<file path="src/rtl/tx_word_arbiter.sv">
// tx_word_arbiter: round-robin arbiter sharing one byte-wide UART transmitter
// between two word requesters. The granted word is latched, then sent as
// N_BYTES bytes, each issued with a one-cycle tx_start pulse and paced by the
// transmitter's tx_done_tick.
module tx_word_arbiter #(
  parameter int N_DATA    = 8,
  parameter int N_WORD    = 32,
  parameter int MSB_FIRST = 0
) (
  input  logic              clock,
  input  logic              reset,
  input  logic              req_a,
  input  logic [N_WORD-1:0] word_a,
  output logic              ack_a,
  output logic              done_a,
  input  logic              req_b,
  input  logic [N_WORD-1:0] word_b,
  output logic              ack_b,
  output logic              done_b,
  output logic              busy,
  output logic              tx_start,
  output logic [N_DATA-1:0] tx_data,
  input  logic              tx_done_tick
);

  localparam int N_BYTES = N_WORD / N_DATA;
  localparam int CNT_W   = (N_BYTES > 1) ? $clog2(N_BYTES) : 1;
  localparam logic [CNT_W-1:0] LAST_CNT = CNT_W'(N_BYTES - 1);

  typedef enum logic [1:0] {
    IDLE  = 2'd0,
    ISSUE = 2'd1,
    WAIT  = 2'd2
  } state_t;

  state_t            state, state_n;
  logic [N_WORD-1:0] shift_reg;
  logic [N_WORD-1:0] shift_nxt;
  logic [N_DATA-1:0] out_byte;
  logic [CNT_W-1:0]  byte_cnt;
  logic              owner;       // 0 = A, 1 = B
  logic              last_grant;  // 0 = A, 1 = B
  logic              grant;
  logic              grant_b;
  logic              last_byte;
  logic              byte_done;

  assign last_byte = (byte_cnt == LAST_CNT);
  // Only WAIT looks at tx_done_tick, so the level-high idle tick never counts.
  assign byte_done = (state == WAIT) && tx_done_tick;

  // Output byte always sits at one end of shift_reg; shifting moves the next one in.
  generate
    if (MSB_FIRST != 0) begin : g_msb
      assign out_byte  = shift_reg[N_WORD-1 -: N_DATA];
      assign shift_nxt = shift_reg << N_DATA;
    end else begin : g_lsb
      assign out_byte  = shift_reg[N_DATA-1:0];
      assign shift_nxt = shift_reg >> N_DATA;
    end
  endgenerate

  // Next-state and grant decision; on a tie B wins only if A was granted last.
  always_comb begin
    state_n = state;
    grant   = 1'b0;
    grant_b = 1'b0;
    case (state)
      IDLE: begin
        if (req_a || req_b) begin
          grant   = 1'b1;
          grant_b = req_b && (!req_a || !last_grant);
          state_n = ISSUE;
        end
      end
      ISSUE:   state_n = WAIT;
      WAIT:    if (tx_done_tick) state_n = last_byte ? IDLE : ISSUE;
      default: state_n = IDLE;
    endcase
  end

  // State register.
  always_ff @(posedge clock or negedge reset) begin
    if (!reset) state <= IDLE;
    else        state <= state_n;
  end

  // Word latch, byte shifting and grant bookkeeping.
  always_ff @(posedge clock or negedge reset) begin
    if (!reset) begin
      shift_reg  <= '0;
      byte_cnt   <= '0;
      owner      <= 1'b0;
      last_grant <= 1'b1;
    end else if (grant) begin
      shift_reg  <= grant_b ? word_b : word_a;
      byte_cnt   <= '0;
      owner      <= grant_b;
      last_grant <= grant_b;
    end else if (byte_done && !last_byte) begin
      shift_reg  <= shift_nxt;
      byte_cnt   <= byte_cnt + 1'b1;
    end
  end

  // Word-complete pulse lands in the first IDLE cycle after the last byte.
  always_ff @(posedge clock or negedge reset) begin
    if (!reset) begin
      done_a <= 1'b0;
      done_b <= 1'b0;
    end else begin
      done_a <= byte_done && last_byte && !owner;
      done_b <= byte_done && last_byte &&  owner;
    end
  end

  // ISSUE is exactly one cycle, so tx_start is a single pulse per byte;
  // ack rides on the first byte's pulse only.
  assign busy     = (state != IDLE);
  assign tx_start = (state == ISSUE);
  assign tx_data  = tx_start ? out_byte : '0;
  assign ack_a    = tx_start && (byte_cnt == '0) && !owner;
  assign ack_b    = tx_start && (byte_cnt == '0) &&  owner;

endmodule

</file>
<file path="config.mk">
export PLATFORM = asap7
export DESIGN_NAME = tx_word_arbiter
export DESIGN_NICKNAME = d
export VERILOG_FILES = /design/src/rtl/tx_word_arbiter.sv
export SDC_FILE = /design/constraint.sdc
export NUM_CORES = 1
export LEC_CHECK = 0
export ABC_AREA = 1
export BUFFER_PORTS_ARGS = -buffer_cell BUFx2_ASAP7_75t_R
export CORE_UTILIZATION = 54
export CORNER = BC
export DETAILED_ROUTE_END_ITERATION = 7
export PLACE_DENSITY = 0.81
export SLEW_MARGIN = 10
export SYNTH_ARGS = -nofsm -noshare
export SYNTH_HDL_FRONTEND = slang
export SYNTH_SLANG_ARGS = --single-unit
</file>
<file path="constraint.sdc">
# times in ps, capacitances in fF
create_clock -name clock -period 210 [get_ports clock]
set_clock_uncertainty 5 [all_clocks]
set_input_delay 42 -clock clock [delete_from_list [all_inputs] [get_ports clock]]
set_output_delay 42 -clock clock [all_outputs]
set_load 10 [all_outputs]
</file>
# Yosys cells after proc, flatten, opt, wreduce, memory -nomap -nowiden
# Index checks and enable logic that the tools add are counted.
dict set report word_totals {
  in_bits 69
  mem_count 0
  out_inout_bits 14
  register_bits 40
  latchBits 0
  elab_cells 47
  ram_bits 0
  rom_bits 0
}
dict set report op_classes {
  bitwise_logic 0
  muxes 14
  div 0
  n_mul 0
  add_sub_neg 1
  shift 0
  order_cmp 0
  reduce_logical 20
  eq_ne 5
}
# operator n
set op_table {}
lappend op_table {{two-way mux 32 bit} 3}
lappend op_table {{logical AND 1 bit} 9}
lappend op_table {{two-way mux 2 bit} 4}
lappend op_table {{two-way mux 8 bit} 1}
lappend op_table {{one-hot mux 2 bit (3 select lines)} 1}
lappend op_table {{two-way mux 1 bit} 5}
lappend op_table {{equality test 2 bit, second input constant} 2}
lappend op_table {{zero test 1 bit} 4}
lappend op_table {{zero test 2 bit} 2}
lappend op_table {{inequality test 2 bit, second input constant} 2}
lappend op_table {{nonzero test 2 bit} 2}
lappend op_table {{adder 2 x 1 -> 2 bit, second input constant} 1}
lappend op_table {{equality test 2 x 1 -> 1 bit, second input constant} 1}
lappend op_table {{logical OR 1 bit} 2}
lappend op_table {{AND reduction 2 bit} 1}

# Longest topological paths before layout
# Gate-level depths: netlist of the first run.
dict set report depth {
  ltp_word 7
  ltp_mapped 7
  depth_no_buf 6
}

# Least setup slack after synthesis of the first run
# Ideal clock, no wire load.
dict set report synth_path {
  path_kind {register -> output}
  from {register state[1]}
  to {output ack_a}
  stages_incl_launch_ff 5
  path_slack_ps -14.7
  required_ps 163.0
  arrival_time_ps 177.7
  n_path_buf 1
  cell_sequence {DFFASRHQNx1 BUFx3 INVx2 NOR2x1 AND4x1}
}
dict set report synth_between {
  elab_chain_cells 3
}
# element line_no
set synth_rtl {}
lappend synth_rtl {{start, declared} 36} ;# state_t state, state_n;
lappend synth_rtl {{start signal, assigned} 85} ;# else state <= state_n;
lappend synth_rtl {{equality test 2 x 1 -> 1 bit} 120} ;# assign tx_start = (state == ISSUE);
lappend synth_rtl {{via tx_start} 21} ;# output logic tx_start,
lappend synth_rtl {{logical AND 1 bit (2 in a row)} 122} ;# assign ack_a = tx_start && (byte_cnt == '0) && !owner;
lappend synth_rtl {{end, declared} 14} ;# output logic ack_a,
# The timed path passes the listed nets, and every way through them passes these cells.

# Worst setup path after layout of the first run
dict set report layout_path {
  from {register state[1]}
  to {output tx_data[4]}
}
dict set report layout_between {
  elab_chain_cells 2
}
# element line_no
set layout_rtl {}
lappend layout_rtl {{equality test 2 x 1 -> 1 bit} 120}
lappend layout_rtl {{two-way mux 8 bit} 121} ;# assign tx_data = tx_start ? out_byte : '0;
lappend layout_rtl {{end, declared} 22} ;# output logic [N_DATA-1:0] tx_data,
# Every way passes these cells.

==> results of run 1 <==
[worst max-delay path, stage by stage, from the launching register on]
cell and delay, ps:
DFFASRHQNx1 54, BUFx6f 18, BUFx6f 14, AND3x1 21
BUFx6f 18
[power groups by stage]
| stage | sequential [mW] | clock (mW) | combinational [mW] |
|---|---|---|---|
| 2_1_floorplan | 0.559 | 0 | 1.12 |
| 3_3_place_gp | 0.569 | 0 | 1.28 |
| 3_5_place_dp | 0.573 | 0 | 1.29 |
| 4_1_cts | 0.557 | 0.215 | 1.38 |
| 5_1_grt | 0.564 | 0.225 | 1.48 |
| 6_report | 0.557 | 0.214 | 1.42 |
[metal layers]
| metal | wire length (um) | GRT usage [%] | vias to the layer above |
|---|---|---|---|
| M2 | 279 | 19.3 | 1671 |
| M5 | 30 | 2.70 | 0 |
| M1 | - | - | 1268 |
| M4 | 112 | 4.47 | 34 |
| M3 | 409 | 19.6 | 183 |
| M7 | 0 | 0 | - |
| M6 | 0 | 0 | 0 |
[Yosys cell counts]
master | n | area (um^2)
NOR2x1 | 52 | 4.55
INVx1 | 51 | 2.23
OAI21x1 | 51 | 5.95
DFFASRHQNx1 | 40 | 15.2
NAND2x1 | 26 | 2.27
AO21x1 | 22 | 1.92
AOI21x1 | 19 | 2.22
OA21x2 | 12 | 1.22
AND3x1 | 10 | 0.875
BUFx2 | 10 | 0.729
BUFx3 | 8 | 0.700
OAI22x1 | 8 | 1.17
OR2x2 | 4 | 0.350
AND4x1 | 2 | 0.204
INVx2 | 2 | 0.117
NAND2x2 | 2 | 0.292
NAND3x1 | 2 | 0.321
NOR2x2 | 2 | 0.292
AND2x4 | 1 | 0.146
BUFx4f | 1 | 0.117
TIEHIx1 | 1 | 0.0437
[metrics by stage]
stage,std cells,TNS [ps]
6_report,523,-19.6
3_5_place_dp,506,0
3_3_place_gp,506,0
5_1_grt,523,-74.7
2_1_floorplan,365,0
4_1_cts,517,-10.8
[path summary, 6_finish.rpt]
kind                                            from                        end  cells past startpoint
max in group asynchronous                      reset  shift_reg[13]$_DFFE_PN0P_                      2
min                                            reset   shift_reg[3]$_DFFE_PN0P_                      1
max reg2reg                     state[0]$_DFFE_PN0P_  shift_reg[13]$_DFFE_PN0P_                      7
min reg2reg                shift_reg[31]$_DFFE_PN0P_  shift_reg[31]$_DFFE_PN0P_                      1
max                             state[1]$_DFFE_PN0P_                 tx_data[4]                      4
min in group clock                        word_a[31]  shift_reg[31]$_DFFE_PN0P_                      3
[area by class of cell]
cell class | count | area [um^2] | share of cell area [%]
well taps | 62 | 1.81 | 3.39
inverters | 53 | 2.35 | 4.40
clock buffers | 8 | 1.01 | 1.89
repair buffers | 107 | 9.40 | 17.6
multi-input cells | 213 | 21.9 | 41.0
tie cells | 40 | 1.75 | 3.28
flip-flops and latches | 40 | 15.2 | 28.4
[kinds of logic after synthesis]
logic type             synth area share [%]
and+or+nand+nor                        22.8
buffers and inverters                  9.52
AOI/OAI and AO/OA                      30.5
DFF                                    37.1
other                                 0.107
[repair_timing]
action                                  in CTS  in global routing
endpoints found under the setup margin      12                 11
setup buffers                                4                  6
gates resized for setup                     36                  0
pin swaps                                    0                  1
==> reports/summary.txt, run 1 <==
HP Class -> input port to async pin
DRC -> 0
Max Root-Sink Buffers -> 2
Antenna cells -> 0
Worst Tran Pin Value -> 91.8 ps
Hold Vio Cnt, Final -> 0
Total gr overflow -> 0
Initial drt markers -> 58
Crit path max fanout -> 7
Die height -> 10.7 um
Max reg flops -> 32
DP Wirelength -> 640 um
Synth cell types -> 21
Combinational fraction of design power -> 64.7%
Setup crit start kind -> flop
Total number of vias -> 3156
Core area -> 72.3 um^2
Tcrit/Tclk final -> 102%
Final setup fails -> 9
WP data required -> 163 ps
CTS tree -> built
Critical path endpoint category -> primary output
Die Area -> 115 um^2
Power Dens Cells -> 41000 mW/mm^2
Fin area -> 53.3 um^2
Vias in the first global route -> 3136
Cell Rows -> 31
Max-Cap Viols -> 0
WL/cell -> 1.59 um
Post-route setup slack -> -3.83 ps
Syn Inst Count -> 326
Clk pwr share -> 9.8%
Final Power -> 2.19 mW
RePlAce Congestion -> 0.562
Failing checks -> setup timing
Switching Share -> 46.9%
Synthesized area -> 40.9 um^2
Worst VDD drop -> 10.2 mV
Most frequent cells in the layout -> BUFx2, INVx1, NOR2x1, OAI21x1
DP Worst Slack -> 12.0 ps
FF+latch count, synth -> 40
GRT Overall Usage -> 9.44%
Flop pwr share -> 25.5%
Status -> finished with violations
Antenna Violating Nets Remaining -> 0
Slew Viols, Final -> 0
Hold Buf Count CTS -> 0
Switch Pwr -> 1.02 mW
Clock root cell -> BUFx2
Layout cell share with drive strength beyond 1 -> 30.6%
Vias/cell -> 6.03
Most common cell after layout, fill and taps aside -> BUFx2
H-tree levels -> 2
Num CTS Buffers -> 5
WS Path Type -> flop to primary output
Internal power -> 1.16 mW
Filler cells -> 400
Min Clock Period, post-route -> 214 ps
Synthesized area per cell -> 0.125 um^2
CTS Sinks -> 40
Max Clk Rate -> 4680 MHz
CTS clk-pin slew, worst paths -> 27 ps
Post-place instance area -> 50.6 um^2
Initial Util -> 56.5%
Clk Latency, worst-skew pair -> 39 ps
First-pass GRT wire length -> 1370 um
Hold_ws -> 4.93 ps
Sequential area share after synthesis -> 37.1%
Relative slew slack -> 71.3%
Number of synthesis warnings -> 1
Reg2Reg Setup Slack -> 9 ps
Port Buf Inserts -> 82
Area growth from synthesis to layout -> 30.5%
Ports -> 83
Post-layout nets -> 529
Leak -> 26.0 nW
Largest net degree at the start of global routing -> 33
Die W -> 10.7 um
Final WL -> 831 um
RSZ-0062 raised after global routing -> true
Final Util -> 73.8%
TritonRoute pass-1 iters -> 3
WP data arrival -> 167 ps
No activity file was read; power rests on OpenSTA's default activity.
==> run 2, diff against run 1 <==
Settings changed: CORE_UTILIZATION 54 to 56, CTS_BUF_LIST set to BUFx4_ASAP7_75t_R, PLACE_DENSITY 0.81 to 0.83.
==> run 2 against run 1 <==
The flow still finishes with violations (setup timing). Fmax increased by 0.61%. Sequential cell count unchanged. Final cell count unchanged. Hold slack improved by 1.5 ps. Utilization increased by 0.88 points. Clock power decreased by 20%. Die area decreased by 2.9%. Design area decreased by 0.71%. Sequential share of layout area increased by 0.20 points. Highest routed layer unchanged.
==> reports/summary.txt, run 2 (same netlist as run 1, synthesis figures left out) <==
Status -> finished with violations
Failing checks -> setup timing
Most common cell after layout, fill and taps aside -> BUFx2
Hold_ws -> 6.46 ps (+1.53 ps)
Worst setup path start -> state[0]$_DFFE_PN0P_
Die W -> 10.5 um (-1.5%)
Min Clock Period, post-route -> 213 ps (-1.30 ps)
Port Buf Inserts -> 82 (unchanged)
Layout cell share with drive strength beyond 1 -> 30.8% (+0.22 points)
WP data arrival -> 166 ps (about the same)
Clk Latency, worst-skew pair -> 42 ps (+3 ps)
Max reg flops -> 32 (unchanged)
Antenna Violating Nets Remaining -> 0 (unchanged)
Power Dens Cells -> 40300 mW/mm^2 (-1.8%)
Max Clk Rate -> 4710 MHz (+0.61%)
Slew Viols, Final -> 0 (unchanged)
TritonRoute pass-1 iters -> 3 (unchanged)
WL/cell -> 1.65 um (+3.7%)
Reg2Reg Setup Slack -> 11 ps (about the same)
DP Cell Count -> 504 (-0.40%)
Hold Vio Cnt, Final -> 0 (unchanged)
Max Root-Sink Buffers -> 2 (unchanged)
H-tree levels -> 2 (unchanged)
Final WL -> 862 um (+3.7%)
Max-Cap Viols -> 0 (unchanged)
Vias in the first global route -> 3239 (+3.3%)
Vias/cell -> 6.20 (+2.8%)
Cell Rows -> 31 (unchanged)
Final Util -> 74.6% (+0.88 points)
Total gr overflow -> 0 (unchanged)
Relative slew slack -> 79.6% (+8.3 points)
Reg-to-Reg Start -> state[0]$_DFFE_PN0P_
Worst Tran Pin Value -> 65.2 ps (-26.6 ps)
Most frequent cells in the layout -> BUFx2, NOR2x1, OAI21x1
RSZ-0062 raised after global routing -> true
Num CTS Buffers -> 5 (unchanged)
WP data required -> 163 ps (about the same)
HP Class -> input port to flop
Largest net degree at the start of global routing -> 29 (-12%)
Die height -> 10.5 um (-1.5%)
DP Wirelength -> 656 um (+2.5%)
GRT Overall Usage -> 10.2% (+0.73 points)
DP Worst Slack -> 15.5 ps (+3.48 ps)
Setup crit start kind -> flop
Core area -> 71.0 um^2 (-1.9%)
Critical path endpoint category -> primary output
Post-route setup slack -> -2.53 ps (+1.30 ps)
Worst VDD drop -> 10.0 mV (-1.4%)
R2R depth -> 7 (unchanged)
Post-Layout Cell Count -> 523 (unchanged)
CTS tree -> built
Clock root cell -> BUFx4
Initial drt markers -> 39 (-33%)
Leak -> 25.6 nW (-1.8%)
CTS Sinks -> 40 (unchanged)
Crit path max fanout -> 4 (-3)
Slowest stage delay, CP -> 49 ps (-5 ps)
First-pass GRT wire length -> 1460 um (+6.1%)
Total number of vias -> 3245 (+2.8%)
Die Area -> 111 um^2 (-2.9%)
Final setup fails -> 2 (-7)
Ports -> 83 (unchanged)
Area growth from synthesis to layout -> 29.6%
WS Path Type -> flop to primary output
Worst hold stages -> 3
Final Power -> 2.13 mW (-2.5%)
CP Cell Sequence -> BUFx3 > NOR2x2 > AND4x2 > BUFx6f
CTS clk-pin slew, worst paths -> 18 ps (-9 ps)
Tcrit/Tclk final -> 101% (-0.62 points)
Initial Util -> 57.6% (+1.1 points)
Worst hold path startpoint -> word_a[24]
DRC -> 0 (unchanged)
Antenna cells -> 0 (unchanged)
RePlAce Congestion -> 0.559 (-0.68%)
Post-layout nets -> 529 (unchanged)
Slowest CP cell -> DFFASRHQNx1
## run 2: cell type report
class / instances / area (um^2)
Sequential cell: 40 / 15.2
Tie cell: 40 / 1.75
Multi-Input combinational cell: 213 / 21.9
Inverter: 53 / 2.39
Clock inverter: 2 / 0.131
Timing Repair Buffer: 106 / 9.17
Clock buffer: 6 / 0.612
Timing Repair inverter: 1 / 0.0729
Tap cell: 62 / 1.81
Fill cell: 400 / 18.0
## run 2: path summary, 6_finish.rpt
kind                                             endpoint
worst max-delay path                                ack_b
worst min-delay path            shift_reg[24]$_DFFE_PN0P_
worst max register to register  shift_reg[14]$_DFFE_PN0P_
worst min register to register  shift_reg[27]$_DFFE_PN0P_
max in group asynchronous       shift_reg[31]$_DFFE_PN0P_
min in group asynchronous        shift_reg[4]$_DFFE_PN0P_
## run 2: worst max-delay path, delay by kind of cell (launching register included)
kind	cells	cell delay (ps)
buffers and inverters	2	37
AND/OR/NAND/NOR	2	36
flip-flops	1	49
## run 2: repair_timing
action | in CTS | in global routing
resized for setup | 19 | 17
setup buffers | 6 | 3
hold endpoints to repair | 13 | 0
hold buffers | 1 | 0
gates cloned | 0 | 1
pin swaps | 1 | 1
setup endpoints to repair | 11 | 10
## run 2: power by group
part | internal [mW] | total, mW | switching (mW)
clock | 0.0725 | 0.172 | 0.0993
sequential | 0.488 | 0.558 | 0.0704
combinational | 0.539 | 1.40 | 0.864
total | 1.10 | 2.13 | 1.03
## run 2: per-stage QoR
stage	TNS, ps	area, um^2
after CTS	-3.21	52.2
after floorplan	0	42.7
after detailed placement	0	50.5
after global routing	-18.7	53.0
after global placement	0	50.5
final	-4.82	53.0
## run 2: routing by layer
layer / up-vias / routed length [um] / global-route usage (%)
M1: 1268 / - / -
M3: 229 / 425 / 20.9
M2: 1713 / 282 / 21.4
M4: 35 / 121 / 3.98
M7: - / 0 / 0
M5: 0 / 32 / 3.34
M6: 0 / 0 / 0
==> run 3, diff against run 2 <==
Settings changed: ABC_AREA 1 to not set, CORE_UTILIZATION 56 to 55.
==> run 3 against run 2 <==
Register-to-register slack worse by 10 ps. Count of clock-buffer cells in the layout up 1. Combinational power down 21%. Synthesized cell count down 18%. Die area down 5.4%. The flow still finishes with violations (setup timing). Utilization down 1.9 points. Setup slack worse by 0.081 ps. Global-route usage up 0.10 points. Sequential power up 6.6%. First-iteration DRC count up 120%. Highest routed layer unchanged.
==> reports/summary.txt, run 3 <==
Status -> finished with violations
Failing checks -> setup timing
Hold_ws -> 1.04 ps (-5.41 ps)
CTS clk-pin slew, worst paths -> 17 ps (about the same)
Clock root cell -> BUFx4
Num CTS Buffers -> 5 (unchanged)
WP data required -> 163 ps (about the same)
Clk pwr share -> 9.1% (+1.0 points)
Cell Rows -> 30 (-3.2%)
Die height -> 10.3 um (-2.8%)
Core area -> 66.5 um^2 (-6.3%)
Worst VDD drop -> 8.61 mV (-14%)
Antenna Violating Nets Remaining -> 0 (unchanged)
Max Root-Sink Buffers -> 2 (unchanged)
CP Cell Sequence -> INVx2 > NAND2x2 > INVx2 > AND4x2 > BUFx6f
DP Wirelength -> 612 um (-6.7%)
Final WL -> 836 um (-3.0%)
Initial drt markers -> 85 (+120%)
Vias/cell -> 6.73 (+8.4%)
Area growth from synthesis to layout -> 29.1%
Antenna cells -> 0 (unchanged)
WP data arrival -> 166 ps (about the same)
Top cell by count, worst path -> INVx2
Max reg flops -> 32 (unchanged)
Worst Tran Pin Value -> 79.3 ps (+14.1 ps)
FF+latch count, synth -> 40 (unchanged)
Largest net degree at the start of global routing -> 27 (-6.9%)
Switching Share -> 41.6% (-6.9 points)
DRC -> 0 (unchanged)
WL/cell -> 1.84 um (+11%)
Die Area -> 105 um^2 (-5.4%)
CTS tree -> built
Max Clk Rate -> 4700 MHz (about the same)
Tcrit/Tclk final -> 101% (about the same)
Combinational fraction of design power -> 59.2% (-6.6 points)
Setup crit start kind -> flop
Slowest CP cell -> DFFASRHQNx1
Switch Pwr -> 782 uW (-24%)
Crit path max fanout -> 3 (-1)
Kind of cell adding the most delay to the critical path -> flip-flops
Top post-synthesis cells by count -> NAND2x1, DFFASRHQNx1, AO21x1
CTS Sinks -> 40 (unchanged)
Vias in the first global route -> 2982 (-7.9%)
RSZ-0062 raised after global routing -> true
Leak -> 24.7 nW (-3.4%)
Initial Util -> 56.4% (-1.3 points)
RePlAce Congestion -> 0.549 (-1.8%)
Sequential area share after synthesis -> 40.5% (+3.4 points)
Max-Cap Viols -> 0 (unchanged)
DP Cell Count -> 437 (-13%)
Min Clock Period, post-route -> 213 ps (+0.0812 ps)
Number of synthesis warnings -> 1 (unchanged)
Top cell type's share of synthesized area -> 40.5% (+3.4 points)
Relative slew slack -> 75.2% (-4.4 points)
Post-route setup slack -> -2.62 ps (-0.0812 ps)
Power Dens Cells -> 38800 mW/mm^2 (-3.5%)
Slew Viols, Final -> 0 (unchanged)
Total number of vias -> 3061 (-5.7%)
Final setup fails -> 10 (+8)
Synth cell types -> 31 (+48%)
HP Class -> input port to async pin
Ranking of synthesized cells by area -> DFFASRHQNx1, NAND2x1, AO21x1, AO32x1, AO32x2
Layout cell share with drive strength beyond 1 -> 39.2% (+8.4 points)
Post-Layout Cell Count -> 455 (-13%)
H-tree levels -> 2 (unchanged)
Buffers & Inverters on Critical Path -> 3 (+1)
Ports -> 83 (unchanged)
DP Worst Slack -> 13.3 ps (-2.11 ps)
Most common cell after layout, fill and taps aside -> BUFx2
GRT Overall Usage -> 10.3% (+0.10 points)
Clk Latency, worst-skew pair -> 41 ps (about the same)
Syn Inst Count -> 266 (-18%)
WS Path Type -> flop to primary output
Asr flop ratio synth -> 100% (unchanged)
Synthesized area per cell -> 0.141 um^2 (+12%)
Internal power -> 1.10 mW (-0.16%)
Port Buf Inserts -> 82 (unchanged)
Post-layout nets -> 463 (-12%)
Most frequent cells in the layout -> BUFx2, NAND2x1, DFFASRHQNx1, TIEHIx1, AO21x1
Die W -> 10.3 um (-2.8%)
Flop pwr share -> 31.7% (+5.5 points)
Critical path endpoint category -> primary output
Synthesized area -> 37.5 um^2 (-8.3%)
Most frequent cell after synthesis -> NAND2x1
Post-synth top area cell -> DFFASRHQNx1
Hold Vio Cnt, Final -> 0 (unchanged)
Slowest stage delay, CP -> 47 ps (-2 ps)
Ys flop type -> DFFASRHQNx1
Total gr overflow -> 0 (unchanged)
TritonRoute pass-1 iters -> 3 (unchanged)
First-pass GRT wire length -> 1350 um (-7.2%)
Hold Buf Count CTS -> 0 (-1)
## run 3: cell types whose count changed after synthesis, sizes merged, moves of 8 or more
cell   previous run  this run
INV              53        21
NOR2             54        10
NAND2            28        42
AO21             22        42
OA211             0         8
OAI21            51         2
AO32              0        29
AOI21            19         0
OAI22             8         0
## run 3: worst paths after layout
| kind | startpoint | to | slack, ps | cells after the start |
|---|---|---|---|---|
| worst max-delay path | state[0]$_DFFE_PN0P_ | ack_a | -3 | 5 |
| worst max register to register | state[1]$_DFFE_PN0P_ | shift_reg[0]$_DFFE_PN0P_ | 0.9 | 8 |
| min in group clock | tx_done_tick | state[1]$_DFFE_PN0P_ | 15 | 3 |
| max in group asynchronous | reset | shift_reg[22]$_DFFE_PN0P_ | 140 | 2 |
| worst min-delay path | reset | done_b$_DFF_PN0_ | 1 | 1 |
| worst min register to register | shift_reg[22]$_DFFE_PN0P_ | shift_reg[22]$_DFFE_PN0P_ | 35 | 1 |
## run 3: worst register-to-register path, stage delays in order, from the launching register on
cell	delay (ps)
DFFASRHQNx1	54
BUFx3	20
BUFx3	13
BUFx3	15
INVx1	9
AND4x1	25
BUFx10	22
NAND2x1	16
AO32x2	27
## run 3: per-layer routing
metal / GRT usage (%) / up-vias / routed length, um
M1: - / 1176 / -
M2: 21.5 / 1591 / 258
M3: 21.0 / 247 / 419
M4: 3.62 / 47 / 107
M5: 4.10 / 0 / 51
M6: 0 / 0 / 0
M7: 0 / - / 0
## run 3: per-stage QoR
| stage | instance area, um^2 | TNS, ps | total power, mW | util (%) |
|---|---|---|---|---|
| floorplan | 39.2 | 0 | 1.46 | - |
| global placement | 45.6 | 0 | 1.55 | 68.5 |
| detailed placement | 45.6 | 0 | 1.57 | 68.5 |
| CTS | 47.9 | -4.75 | 1.83 | 72.0 |
| global route | 48.4 | -60.1 | 1.94 | 72.8 |
| finish | 48.4 | -15.3 | 1.88 | 72.8 |
## run 3: timing repair
action / 4_1_cts / 5_1_grt
endpoints found under the setup margin: 12 / 23
cloned: 1 / 0
setup buffers: 6 / 3
gates resized for setup: 39 / 5
pin swaps: 1 / 2
## run 3: kinds of logic (layout without fill, tap and decap cells)
logic type	count (synthesis)	count (layout)	share of synthesized area, %
flip-flops	40	40	40.5
AND/OR/NAND/NOR	82	82	21.1
other	1	40	0.117
AO/OA/AOI/OAI	99	99	28.5
buffers and inverters	44	134	9.81
## run 3: power by group through the flow
| stage | clock network, mW | registers (mW) | logic [mW] |
|---|---|---|---|
| floorplan | 0 | 0.591 | 0.870 |
| finish | 0.171 | 0.595 | 1.11 |
| global placement | 0 | 0.602 | 0.952 |
| detailed placement | 0 | 0.606 | 0.962 |
| global route | 0.178 | 0.602 | 1.16 |
| CTS | 0.172 | 0.595 | 1.07 |
## run 3: area by class of cell
cell class              instances  area (um^2)
clock buffers                   7        0.714
clock inverters                 1       0.0583
fillers                       362         18.1
inverters                      21         1.02
multi-input cells             181         18.6
flip-flops and latches         40         15.2
well taps                      60         1.75
tie cells                      40         1.75
repair buffers                105         9.29
